### src/rtl/vga_sync_monitor_if.sv
`default_nettype none
// ============================================================================
// vga_sync_monitor_if : sync inputs and recovered timing outputs of the monitor
// Rev 1.0
// ============================================================================
interface vga_sync_monitor_if;
  logic        hs_in;
  logic        vs_in;
  logic [10:0] h_pos;
  logic [10:0] v_pos;
  logic        pixel_valid;
  logic [12:0] line_len;
  logic [10:0] frame_lines;
  logic        locked;
  logic        timing_err;

  modport master (
    output hs_in, vs_in,
    input  h_pos, v_pos, pixel_valid, line_len, frame_lines, locked, timing_err
  );

  modport slave (
    input  hs_in, vs_in,
    output h_pos, v_pos, pixel_valid, line_len, frame_lines, locked, timing_err
  );
endinterface
`default_nettype wire

### src/rtl/vga_sync_monitor.sv
`default_nettype none
// ============================================================================
// vga_sync_monitor : measures incoming HS/VS timing, recovers pixel position, lock FSM
// Rev 1.0
// ============================================================================
module vga_sync_monitor #(
  parameter int H_BACK      = 144,
  parameter int H_ACTIVE    = 640,
  parameter int V_BACK      = 35,
  parameter int V_ACTIVE    = 480,
  parameter int LOCK_FRAMES = 2
) (
  input  logic               clk,
  input  logic               rst,
  vga_sync_monitor_if.slave  mon
);

  localparam logic [12:0] C_HCNT_MAX  = 13'h1FFF;
  localparam logic [10:0] C_VLINE_MAX = 11'h7FF;
  localparam logic [12:0] C_H_LO      = 13'(H_BACK);
  localparam logic [12:0] C_H_HI      = 13'(H_BACK + H_ACTIVE);
  localparam logic [10:0] C_V_LO      = 11'(V_BACK);
  localparam logic [10:0] C_V_HI      = 11'(V_BACK + V_ACTIVE);
  localparam logic [3:0]  C_LOCK      = 4'(LOCK_FRAMES);

  typedef enum logic [1:0] {
    SEARCH = 2'd0,
    TRACK  = 2'd1,
    LOCKED = 2'd2
  } state_t;

  state_t      state_q, state_d;
  logic        hs_q, vs_q;
  logic [12:0] hcnt_q, hcnt_d, len_q, len_d;
  logic [10:0] vline_q, vline_d, fl_q, fl_d;
  logic [3:0]  good_q, good_d;
  logic        bad_q, bad_d, err_q, err_d;

  logic        hs_fall, vs_fall, line_mis, frame_mis, h_act, v_act;
  logic [12:0] hcnt_inc;
  logic [10:0] vline_inc;
  logic [3:0]  good_inc;

  assign hs_fall   = hs_q & ~mon.hs_in;
  assign vs_fall   = vs_q & ~mon.vs_in;
  assign hcnt_inc  = hcnt_q + 13'd1;
  assign vline_inc = vline_q + 11'd1;
  assign good_inc  = good_q + 4'd1;
  assign line_mis  = hs_fall && (hcnt_inc != len_q);
  assign frame_mis = vs_fall && (vline_inc != fl_q);

  always_comb begin
    hcnt_d  = hs_fall ? 13'd0 : ((hcnt_q == C_HCNT_MAX) ? hcnt_q : hcnt_inc);
    vline_d = vline_q;
    if (vs_fall)
      vline_d = 11'd0;
    else if (hs_fall && (vline_q != C_VLINE_MAX))
      vline_d = vline_inc;
    len_d = hs_fall ? hcnt_inc : len_q;
    fl_d  = vs_fall ? vline_inc : fl_q;
  end

  always_comb begin
    state_d = state_q;
    good_d  = good_q;
    bad_d   = bad_q;
    err_d   = 1'b0;
    case (state_q)
      SEARCH: begin
        if (vs_fall) begin
          state_d = TRACK;
          good_d  = 4'd0;
          bad_d   = line_mis;
        end
      end
      TRACK: begin
        if (line_mis)
          bad_d = 1'b1;
        // A mismatch on the line closing the frame is charged to the next frame.
        if (vs_fall) begin
          bad_d = line_mis;
          if (!bad_q && !frame_mis) begin
            good_d = good_inc;
            if (good_inc == C_LOCK)
              state_d = LOCKED;
          end else begin
            good_d = 4'd0;
          end
        end
      end
      LOCKED: begin
        if (line_mis || frame_mis) begin
          err_d   = 1'b1;
          state_d = TRACK;
          good_d  = 4'd0;
          bad_d   = 1'b1;
        end
      end
      default: state_d = SEARCH;
    endcase
    // Loss of HS entirely is a silent drop back to acquisition, not a deviation.
    if ((state_q != SEARCH) && (hcnt_q == C_HCNT_MAX)) begin
      state_d = SEARCH;
      good_d  = 4'd0;
      bad_d   = 1'b0;
      err_d   = 1'b0;
    end
  end

  always_ff @(posedge clk or posedge rst) begin
    if (rst) begin
      hs_q    <= 1'b1;
      vs_q    <= 1'b1;
      hcnt_q  <= '0;
      vline_q <= '0;
      len_q   <= '0;
      fl_q    <= '0;
      good_q  <= '0;
      bad_q   <= 1'b0;
      err_q   <= 1'b0;
      state_q <= SEARCH;
    end else begin
      hs_q    <= mon.hs_in;
      vs_q    <= mon.vs_in;
      hcnt_q  <= hcnt_d;
      vline_q <= vline_d;
      len_q   <= len_d;
      fl_q    <= fl_d;
      good_q  <= good_d;
      bad_q   <= bad_d;
      err_q   <= err_d;
      state_q <= state_d;
    end
  end

  assign h_act = (hcnt_q >= C_H_LO) && (hcnt_q < C_H_HI);
  assign v_act = (vline_q >= C_V_LO) && (vline_q < C_V_HI);

  assign mon.h_pos       = (h_act && v_act) ? 11'(hcnt_q - C_H_LO) : 11'd0;
  assign mon.v_pos       = (h_act && v_act) ? (vline_q - C_V_LO) : 11'd0;
  assign mon.locked      = (state_q == LOCKED);
  assign mon.pixel_valid = h_act && v_act && (state_q == LOCKED);
  assign mon.line_len    = len_q;
  assign mon.frame_lines = fl_q;
  assign mon.timing_err  = err_q;

endmodule
`default_nettype wire
### src/flat_wrapper.sv
// flat-port wrapper written by rule: the top's interface ports become plain ports
module vga_sync_monitor_flat 
#(
  parameter int H_BACK      = 144,
  parameter int H_ACTIVE    = 640,
  parameter int V_BACK      = 35,
  parameter int V_ACTIVE    = 480,
  parameter int LOCK_FRAMES = 2
)
  (clk, rst, mon_hs_in, mon_vs_in, mon_h_pos, mon_v_pos, mon_pixel_valid, mon_line_len, mon_frame_lines, mon_locked, mon_timing_err);
  vga_sync_monitor_if mon_i ();
  input  logic clk;
  input  logic rst;
  input wire logic [$bits(mon_i.hs_in)-1:0] mon_hs_in;
  input wire logic [$bits(mon_i.vs_in)-1:0] mon_vs_in;
  output wire logic [$bits(mon_i.h_pos)-1:0] mon_h_pos;
  output wire logic [$bits(mon_i.v_pos)-1:0] mon_v_pos;
  output wire logic [$bits(mon_i.pixel_valid)-1:0] mon_pixel_valid;
  output wire logic [$bits(mon_i.line_len)-1:0] mon_line_len;
  output wire logic [$bits(mon_i.frame_lines)-1:0] mon_frame_lines;
  output wire logic [$bits(mon_i.locked)-1:0] mon_locked;
  output wire logic [$bits(mon_i.timing_err)-1:0] mon_timing_err;
  assign mon_i.hs_in = mon_hs_in;
  assign mon_i.vs_in = mon_vs_in;
  assign mon_h_pos = mon_i.h_pos;
  assign mon_v_pos = mon_i.v_pos;
  assign mon_pixel_valid = mon_i.pixel_valid;
  assign mon_line_len = mon_i.line_len;
  assign mon_frame_lines = mon_i.frame_lines;
  assign mon_locked = mon_i.locked;
  assign mon_timing_err = mon_i.timing_err;
  vga_sync_monitor #(.H_BACK(H_BACK), .H_ACTIVE(H_ACTIVE), .V_BACK(V_BACK), .V_ACTIVE(V_ACTIVE), .LOCK_FRAMES(LOCK_FRAMES)) u_core (.clk(clk), .rst(rst), .mon(mon_i));
endmodule
### config.mk
export PLATFORM = asap7
export DESIGN_NAME = vga_sync_monitor_flat
export DESIGN_NICKNAME = d
export VERILOG_FILES = /design/src/rtl/vga_sync_monitor_if.sv /design/src/rtl/vga_sync_monitor.sv /design/src/flat_wrapper.sv
export SDC_FILE = /design/constraint.sdc
export NUM_CORES = 1
export LEC_CHECK = 0
export ABC_CLOCK_PERIOD_IN_PS = 1850
export CORE_UTILIZATION = 65
export CORNER = WC
export DETAILED_ROUTE_END_ITERATION = 8
export DONT_BUFFER_PORTS = 1
export GPL_TIMING_DRIVEN = 0
export PLACE_DENSITY = 0.93
export SLEW_MARGIN = 20
export SYNTH_ARGS = -nofsm -noshare
export SYNTH_HDL_FRONTEND = slang
export SYNTH_SLANG_ARGS = --single-unit
### constraint.sdc
# times in ps, capacitances in fF
create_clock -name clk -period 1850 [get_ports clk]
set_clock_uncertainty 5 [all_clocks]
set_input_delay 92.5 -clock clk [delete_from_list [all_inputs] [get_ports clk]]
set_output_delay 92.5 -clock clk [all_outputs]
set_load 1 [all_outputs]
==> metrics.cfg, run 1 <==
[synth]
synthXorXnorAreaFrac_pct = 10.3
synth_simple_gate_area_share_pct = 24.0
ys.flop_type = DFFASRHQNx1
synth_top_area_share_pct = 37.1
yosysSeqAreaShare_pct = 37.1
synth.most_common_cell = DFFASRHQNx1
ys_seq_elements = 58
yosysWarnings = 1
ys_top_cells_by_area = DFFASRHQNx1 37%, OA21x2 6.0%, XNOR2x2 5.4%, AND2x2 5.0%, XOR2x2 4.9%
avgSynthCellArea_um2 = 0.135
postSynth.asyncResetShare_pct = 100
synth_compound_area_share_pct = 19.5
synth_fa_ha_area_share_pct = 0
yosys-top-cells-count = 58 x DFFASRHQNx1, 44 x INVx1, 35 x OA21x2
syn-cell-area_um2 = 59.3
synth_comb_area_leader = simple AND/OR/NAND/NOR gates
synth_cell_types = 38
syn_inst = 439
synth_top_area_cell = DFFASRHQNx1

[min_path]
hold_path_end = u_core.vs_q
min_from = mon_vs_in
hold_depth = 2
min_path_type = in -> reg

[worst_setup_path]
cp-start-kind = register
setup.worst_path.class = reg -> out
crit_family = simple AND/OR/NAND/NOR gates
crit_path_end_kind = primary output
rr_startpoint = u_core.hcnt_q[4]
crit_slowest_cell = DFFASRHQNx1
path_cells = BUFx3 > OR2x2 > BUFx2 > AND4x1 > OA21x2 > AND2x2 > NAND2x1 > AO32x1 > AND4x1 > BUFx2 > AND2x2
crit_buf_inv = 3
r2r.worst_path.cells = 9
arrival_ps = 736
r2r_end = u_core.good_q[3]
r2r_slack_ps = 1169
cp_slowest_stage_delay_ps = 97
worst-path-max-fanout = 10
required_ps = 1753

[die]
die_y_um = 11.6
design.core.area_um2 = 89.8
rows = 35
die_area_um2 = 133
die_w_um = 11.6
initial_utilization_pct = 66.0
ios = 53

[clock_network]
clk_latency_ps = 98
cts_sinks = 58
cts_tree = built
root_buffer = BUFx2
clk_pin_slew_worst_paths_ps = 51
cts_buffer_depth = 2
cts_hold_buf = 5
cts_resized = 0
htreeDepth = 3
numCtsBuffers = 9
cts_setup_buffers = 0

[routing]
m4WireLength_um = 146
vias = 4250
drt_iter0_drc = 58
vias_per_cell = 7.18
wl_m3_um = 605
wl_per_cell_um = 2.02
wl_mm = 1.19
antenna_left = 0
first_pass_iters = 4
wl_m2_um = 399
drcViolationCount = 0

[final_layout]
final_util_pct = 73.8
nFillCells = 398
seqCellArea_um2 = 22.0
multi_input_area_um2 = 31.9
area_delta_synth_final_pct = 11.9
drive_gt1_share_pct = 40.0
nets = 521
n_antenna_cell = 0

[global_route]
grt_max_degree = 24
track_usage_pct = 11.1
grt.overflow.total = 0
grt_pass1_vias = 3910
grt_pass1_wl_mm = 1.91

[timing]
worst_pin_slew_ps = 124
rsz0062_at_grt = no
fin_crit_sh_pct = 45.0
relSlewSlack_pct = 61.4
finalHoldViolCount = 0
fmax_mhz = 1200
setup_viol = 0
fin_crit_ps = 833
setup-tns-final_ps = 0
slew_violations = 0

[job]
max_cap_violations = 0

[placed_design]
hpwl_um = 889
portBuffers = 0
gp_congestion = 0.564

[power]
vdd_drop_max_v = 0.000436
p_leak_nw = 747
p_per_area_nw_per_um2 = 1270

[outcome]
run_status = finished clean

cells by family after synthesis:
| logic type | Yosys count |
|---|---|
| AOI/OAI and AO/OA | 106 |
| xor gates and xnor gates | 38 |
| buffers and inverters | 83 |
| DFF | 58 |
| other | 2 |
| and+or+nand+nor | 152 |
sequential cells by signal, summed over array words and instances, names as in the netlist:
name                    cells
u_core.bad_q                1
u_core.good_q               4
u_core.hcnt_q              13
u_core.hs_q                 1
u_core.mon.frame_lines     11
u_core.mon.line_len        13
u_core.mon.timing_err       1
u_core.state_q              2
u_core.vline_q             11
u_core.vs_q                 1
layer usage:
| metal | GRT usage [%] | share of wire (%) |
|---|---|---|
| M6 | 0 | 0 |
| M5 | 3.08 | 3.5 |
| M2 | 24.7 | 33 |
| M7 | 0 | 0 |
| M4 | 3.57 | 12 |
| M3 | 23.0 | 51 |
where the power goes:
part	internal, W	total (W)	switching, W
clock	0.00000817	0.0000202	0.0000120
sequential	0.0000255	0.0000295	0.00000387
combinational	0.0000185	0.0000346	0.0000156
metrics by stage:
| stage | hold WS [ps] | power [W] | area, um^2 | setup WS, ps | instances |
|---|---|---|---|---|---|
| after floorplan | 68.6 | 0.0000603 | 61.9 | 1206 | 498 |
| after global placement | 68.8 | 0.0000632 | 63.9 | 1138 | 568 |
| after detailed placement | 68.8 | 0.0000642 | 64.4 | 1132 | 570 |
| after CTS | 1.51 | 0.0000841 | 66.2 | 1014 | 591 |
| after global routing | 3.30 | 0.0000868 | 66.3 | 985 | 592 |
| final | 10.3 | 0.0000844 | 66.3 | 1017 | 592 |
worst max-delay path by stage:
stage	startpoint	end	slack, ps	depth (start not counted)
floorplan	u_core.vline_q[0]	mon_h_pos[6]	1206	11
finish	u_core.vline_q[0]	mon_v_pos[1]	1017	11
global route	u_core.vline_q[0]	mon_h_pos[6]	985	11
CTS	u_core.vline_q[0]	mon_v_pos[3]	1014	11
global placement	u_core.vline_q[0]	mon_v_pos[3]	1138	11
detailed placement	u_core.vline_q[0]	mon_v_pos[3]	1132	11
cell type report:
class / count / share of cell area, %
Tap cell: 70 / 3.08
Multi-Input combinational cell: 296 / 48.0
Clock buffer: 11 / 1.56
Clock inverter: 5 / 0.660
Tie cell: 61 / 4.02
Inverter: 45 / 3.03
Timing Repair Buffer: 8 / 1.36
Buffer: 38 / 5.08
Sequential cell: 58 / 33.2
placed cells by master (no fill, tap or decap), types with 20 or more instances in the layout:
master,instances
INVx1,43
AND2x2,34
OR3x1,21
AND3x1,21
TIEHIx1,58
AO21x1,32
XNOR2x2,20
BUFx2,42
DFFASRHQNx1,58
OA21x2,35
worst reg2reg max path: stages (launching register included):
cell and delay [ps]:
DFFASRHQNx1 139, OR4x2 102, OR3x2 72, OR3x2 76
OA211x2 61, AO21x1 43, INVx2 14, AND5x2 65
AND4x1 48, AO21x2 26
Power figures use the tool's default switching activity.
==> inputs of run 2 (changes only) <==
--- a/config.mk
+++ b/config.mk
@@ -5,13 +5,13 @@
 export SDC_FILE = /design/constraint.sdc
 export NUM_CORES = 1
 export LEC_CHECK = 0
-export ABC_CLOCK_PERIOD_IN_PS = 1850
-export CORE_UTILIZATION = 65
+export ABC_CLOCK_PERIOD_IN_PS = 700
+export CORE_UTILIZATION = 58
 export CORNER = WC
 export DETAILED_ROUTE_END_ITERATION = 8
 export DONT_BUFFER_PORTS = 1
 export GPL_TIMING_DRIVEN = 0
-export PLACE_DENSITY = 0.93
+export PLACE_DENSITY = 0.88
 export SLEW_MARGIN = 20
 export SYNTH_ARGS = -nofsm -noshare
 export SYNTH_HDL_FRONTEND = slang
==> constraint.sdc (replaced) <==
# times in ps, capacitances in fF
create_clock -name clk -period 700 [get_ports clk]
set_clock_uncertainty 5 [all_clocks]
set_input_delay 35 -clock clk [delete_from_list [all_inputs] [get_ports clk]]
set_output_delay 35 -clock clk [all_outputs]
set_load 1 [all_outputs]
==> metrics.cfg, run 2 (synthesis results as in run 1) <==
[placed_design]
hpwl_um = 853  ; was 889 um
dpl_cell_area_um2 = 64.6  ; was 64.4 um^2
portBuffers = 0  ; unchanged
gp_congestion = 0.559  ; was 0.564
place_ws_ps = 40.2  ; was 1132 ps

[power]
vdd_drop_max_v = 0.00134  ; was 0.000436 V
finalPower_w = 0.000222  ; was 0.0000844 W
p_per_area_nw_per_um2 = 3290  ; was 1270 nW/um^2
p_leak_nw = 775  ; was 747 nW

[routing]
drt_iter0_drc = 158  ; was 58
vias_per_cell = 6.98  ; was 7.18
wl_mm = 1.16  ; was 1.19 mm
wl_m2_um = 390  ; was 399 um
wl_per_cell_um = 1.91  ; was 2.02 um
first_pass_iters = 4  ; unchanged
antenna_left = 0  ; unchanged
vias = 4235  ; was 4,250
wl_m3_um = 611  ; was 605 um
m4WireLength_um = 116  ; was 146 um
drcViolationCount = 0  ; unchanged

[clock_network]
clk_pin_slew_worst_paths_ps = 47  ; was 51 ps
htreeDepth = 3  ; unchanged
cts_buffer_depth = 2  ; unchanged
root_buffer = BUFx2  ; unchanged
cts_sinks = 58  ; unchanged
clk_latency_ps = 95  ; was 98 ps
cts_tree = built  ; unchanged
numCtsBuffers = 9  ; unchanged

[die]
rows = 37  ; was 35
die_area_um2 = 147  ; was 133 um^2
design.core.area_um2 = 100  ; was 89.8 um^2
die_y_um = 12.1  ; was 11.6 um
initial_utilization_pct = 59.1  ; was 66.0%
die_w_um = 12.1  ; was 11.6 um
ios = 53  ; unchanged

[final_layout]
nets = 532  ; was 521
drive_gt1_share_pct = 41.8  ; was 40.0%
final_util_pct = 67.3  ; was 73.8%
nFillCells = 493  ; was 398
area_delta_synth_final_pct = 14.0  ; was 11.9%
seqCellArea_um2 = 22.0  ; unchanged
multi_input_area_um2 = 31.9  ; about the same
fin_area_um2 = 67.6  ; was 66.3 um^2
final_cell_mix = 58 x DFFASRHQNx1, 58 x TIEHIx1, 53 x BUFx2  ; was 58 x DFFASRHQNx1, 58 x TIEHIx1, 43 x INVx1
n_antenna_cell = 0  ; unchanged

[worst_setup_path]
rr_startpoint = u_core.vline_q[4]  ; was u_core.hcnt_q[4]
cp-start-kind = register  ; unchanged
arrival_ps = 732  ; was 736 ps
r2r.worst_path.cells = 10  ; was 9
setup.worst_path.class = reg -> reg  ; was reg -> out
critPathLaunch = u_core.vline_q[4]  ; was u_core.vline_q[0]
worst-path-max-fanout = 7  ; was 10
r2r_end = u_core.good_q[3]  ; unchanged
crit_path_end_kind = register  ; was primary output
r2r_slack_ps = 32  ; was 1169 ps
required_ps = 764  ; was 1753 ps

[min_path]
hold_path_end = u_core.vs_q  ; unchanged
hold_depth = 4  ; was 2
min_from = mon_vs_in  ; unchanged
min_path_type = in -> reg  ; unchanged

[global_route]
grt_max_degree = 23  ; was 24
grt_pass1_vias = 3838  ; was 3,910
track_usage_pct = 9.68  ; was 11.1%
grt_pass1_wl_mm = 1.86  ; was 1.91 mm
grt.overflow.total = 0  ; unchanged

[timing]
finalHoldViolCount = 0  ; unchanged
fin_crit_ps = 668
worst_pin_slew_ps = 123  ; was 124 ps
fmax_mhz = 1500
relSlewSlack_pct = 61.4  ; about the same
setup-tns-final_ps = 0  ; unchanged
slew_violations = 0  ; unchanged
setup_slack_ps = 32.0  ; was 1017 ps
setup_viol = 0  ; unchanged
rsz0062_at_grt = no  ; unchanged
fin_crit_sh_pct = 95.4

[job]
max_cap_violations = 0  ; unchanged

[outcome]
run_status = finished clean  ; unchanged

## run 2: layout make-up
class | instances | share of cell area [%]
Buffer | 37 | 5.07
Tap cell | 74 | 3.19
Inverter | 45 | 3.00
Tie cell | 61 | 3.95
Clock inverter | 1 | 0.108
Sequential cell | 58 | 32.5
Timing Repair Buffer | 20 | 2.85
Multi-Input combinational cell | 296 | 47.2
Clock buffer | 15 | 2.11
## run 2: worst max-delay path: stages, from the launching register on
cell         delay [ps]
DFFASRHQNx1         101
BUFx6f               40
OR5x1                90
OR4x1                90
NAND2x1              32
AND5x1               64
AO31x2               40
AND2x2               40
AND5x2               68
AND4x1               49
AO21x2               25
## run 2: worst max path at each step
stage                       endpoint  slack, ps  cells after the start
floorplan           u_core.good_q[3]         67                     10
global placement    u_core.good_q[3]         45                      9
detailed placement  u_core.good_q[3]         40                      9
CTS                     mon_h_pos[8]          2                     11
global route            mon_h_pos[8]         13                     10
finish              u_core.good_q[3]         32                     10
## run 2: metrics by stage
step | cells | hold WS, ps
2_1_floorplan | 498 | 11.1
3_3_place_gp | 572 | 11.3
3_5_place_dp | 574 | 11.3
4_1_cts | 604 | 10.7
5_1_grt | 607 | 10.4
6_report | 607 | 15.1
## run 2: power breakdown
group	total, W	internal [W]	switching (W)
combinational	0.0000913	0.0000502	0.0000405
clock	0.0000531	0.0000259	0.0000272
sequential	0.0000777	0.0000676	0.0000100
total	0.000222	0.000144	0.0000777
## run 2: per-layer routing
layer  up-vias  share of wire [%]  GRT usage, %
M1        1583                  -             -
M3         271                 53          21.3
M4          61                 10          2.73
M6           0                  0             0
M2        2320                 34          20.4
M7           -                  0             0
M5           0                3.3          2.54
## run 2: timing repair
action	4_1_cts	5_1_grt
hold buffers	12	0
gates resized for setup	7	4
gates cloned	0	1
endpoints found under the setup margin	15	19
hold endpoints to repair	69	0
pin swaps	2	1
setup buffers	2	3
==> inputs of run 3 (changes only) <==
--- a/config.mk
+++ b/config.mk
@@ -12,6 +12,7 @@
 export DONT_BUFFER_PORTS = 1
 export GPL_TIMING_DRIVEN = 0
 export PLACE_DENSITY = 0.88
+export REMOVE_ABC_BUFFERS = 1
 export SLEW_MARGIN = 20
 export SYNTH_ARGS = -nofsm -noshare
 export SYNTH_HDL_FRONTEND = slang
==> metrics.cfg, run 3 (synthesis results as in run 1) <==
[outcome]
run_status = finished clean  ; unchanged

[worst_setup_path]
cp-start-kind = register  ; unchanged
critPathLaunch = u_core.vline_q[3]  ; was u_core.vline_q[4]
r2r_end = u_core.good_q[3]  ; unchanged
r2r.worst_path.cells = 9  ; was 10
rr_startpoint = u_core.vline_q[3]  ; was u_core.vline_q[4]
worst-path-max-fanout = 12  ; was 7
r2r_slack_ps = 10  ; was 32 ps
setup.worst_path.class = reg -> reg  ; unchanged
arrival_ps = 753  ; was 732 ps
required_ps = 763  ; was 764 ps
crit_path_end_kind = register  ; unchanged
cp-endpoint = u_core.good_q[3]  ; unchanged

[timing]
fin_crit_sh_pct = 98.6  ; was 95.4%
relSlewSlack_pct = 42.9  ; was 61.4%
setup-tns-final_ps = 0  ; unchanged
rsz0062_at_grt = no  ; unchanged
finalHoldViolCount = 0  ; unchanged
slew_violations = 0  ; unchanged
setup_viol = 0  ; unchanged
fmax_mhz = 1450  ; was 1500 MHz
setup_slack_ps = 9.79  ; was 32.0 ps
worst_pin_slew_ps = 183  ; was 123 ps
fin_crit_ps = 690  ; was 668 ps
whs_ps = 6.06  ; was 15.1 ps

[placed_design]
portBuffers = 0  ; unchanged
place_ws_ps = -26.6  ; was 40.2 ps
dpl_cell_area_um2 = 61.2  ; was 64.6 um^2
gp_congestion = 0.547  ; was 0.559
hpwl_um = 805  ; was 853 um

[die]
die_w_um = 12.1  ; unchanged
ios = 53  ; unchanged
die_y_um = 12.1  ; unchanged
design.core.area_um2 = 100  ; unchanged
rows = 37  ; unchanged
initial_utilization_pct = 59.1  ; unchanged
die_area_um2 = 147  ; unchanged

[global_route]
grt_max_degree = 33  ; was 23
grt_pass1_wl_mm = 1.85  ; was 1.86 mm
grt_pass1_vias = 3863  ; was 3,838
m2_usage_pct = 19.4  ; was 20.4%
grt_use_m4_pct = 3.43  ; was 2.73%
grt.overflow.total = 0  ; unchanged
track_usage_pct = 9.56  ; was 9.68%
m3_usage_pct = 21.1  ; was 21.3%
top_usage_layer = M3  ; unchanged

[final_layout]
drive_gt1_share_pct = 39.9  ; was 41.8%
fin_area_um2 = 65.7  ; was 67.6 um^2
nets = 515  ; was 532
final_cell_mix = 58 x DFFASRHQNx1, 58 x TIEHIx1, 44 x BUFx2  ; was 58 x DFFASRHQNx1, 58 x TIEHIx1, 53 x BUFx2
area_delta_synth_final_pct = 10.8  ; was 14.0%
nFillCells = 471  ; was 493
n_antenna_cell = 0  ; unchanged

[routing]
first_pass_iters = 4  ; unchanged
wl_per_cell_um = 1.95  ; was 1.91 um
drt_iter0_drc = 71  ; was 158
wl_mm = 1.15  ; was 1.16 mm
drcViolationCount = 0  ; unchanged
vias = 4182  ; was 4,235
vias_per_cell = 7.09  ; was 6.98
antenna_left = 0  ; unchanged

[power]
seqPwrFrac_pct = 35.2  ; was 35.0%
comb_power_share_pct = 40.2  ; was 41.1%
p_per_area_nw_per_um2 = 3420  ; was 3290 nW/um^2
p_leak_nw = 722  ; was 775 nW
vdd_drop_max_v = 0.00141  ; was 0.00134 V
pwr-share-clk_pct = 24.6  ; was 23.9%
power.switching_w = 0.0000807  ; was 0.0000777 W
swShare_pct = 35.9  ; was 35.0%
internal_power_w = 0.000143  ; was 0.000144 W
finalPower_w = 0.000225  ; was 0.000222 W

[job]
max_cap_violations = 0  ; unchanged

[min_path]
min_from = mon_vs_in  ; unchanged
min_path_type = in -> reg  ; unchanged

[clock_network]
numCtsBuffers = 9  ; unchanged
clk_pin_slew_worst_paths_ps = 51  ; was 47 ps
root_buffer = BUFx2  ; unchanged
htreeDepth = 3  ; unchanged
cts_sinks = 58  ; unchanged
cts_tree = built  ; unchanged
cts_buffer_depth = 2  ; unchanged
clk_latency_ps = 95  ; about the same

## run 3: cell type report
type                    count  area (um^2)  area share [%]
clock buffers              13         1.31            2.00
clock inverters             3        0.233           0.355
inverters                  45         2.03            3.08
multi-input cells         296         31.9            48.5
flip-flops and latches     58         22.0            33.5
well taps                  74         2.16            3.28
tie cells                  61         2.67            4.06
repair buffers             40         3.44            5.24
## run 3: metal layers
metal	vias to the layer above	share of wire [%]	wire (um)
M7	-	0	0
M6	0	0	0
M5	0	3.1	36
M4	43	11	124
M3	282	54	618
M2	2308	33	375
M1	1549	-	-
## run 3: worst min-delay path by stage
stage                                 to  slack, ps  cells after the start
2_1_floorplan                u_core.hs_q         11                      0
6_report               u_core.vline_q[5]          6                      2
4_1_cts        u_core.mon.frame_lines[5]        0.4                      2
3_3_place_gp                 u_core.hs_q         11                      0
3_5_place_dp                 u_core.hs_q         11                      0
5_1_grt                u_core.vline_q[1]          1                      2
## run 3: through the flow
stage          utilization (%)  cells
2_1_floorplan                -    460
3_3_place_gp              60.4    534
3_5_place_dp              61.0    536
4_1_cts                   64.6    578
5_1_grt                   65.5    590
6_report                  65.5    590
## run 3: repair_timing
action                     CTS  global route
setup endpoints to repair   22             3
hold endpoints to repair    62             4
hold buffers                12             2
setup buffers               14            10
pin swaps                    1             0
resized for setup            3             0
## run 3: critical path: stages, from the launching register on
cell,delay [ps]
DFFASRHQNx1,114
OR5x2,131
OR4x1,97
NAND2x1,31
AND5x1,64
AO31x2,38
AND2x2,40
AND5x2,68
AND4x1,48
AO21x2,25
## run 3: power by group through the flow
stage	Combinational, W	Sequential, W	Clock (W)
finish	0.0000903	0.0000790	0.0000554
detailed placement	0.0000785	0.0000836	0
global route	0.0000941	0.0000798	0.0000579
CTS	0.0000834	0.0000802	0.0000551
global placement	0.0000763	0.0000833	0
floorplan	0.0000708	0.0000817	0
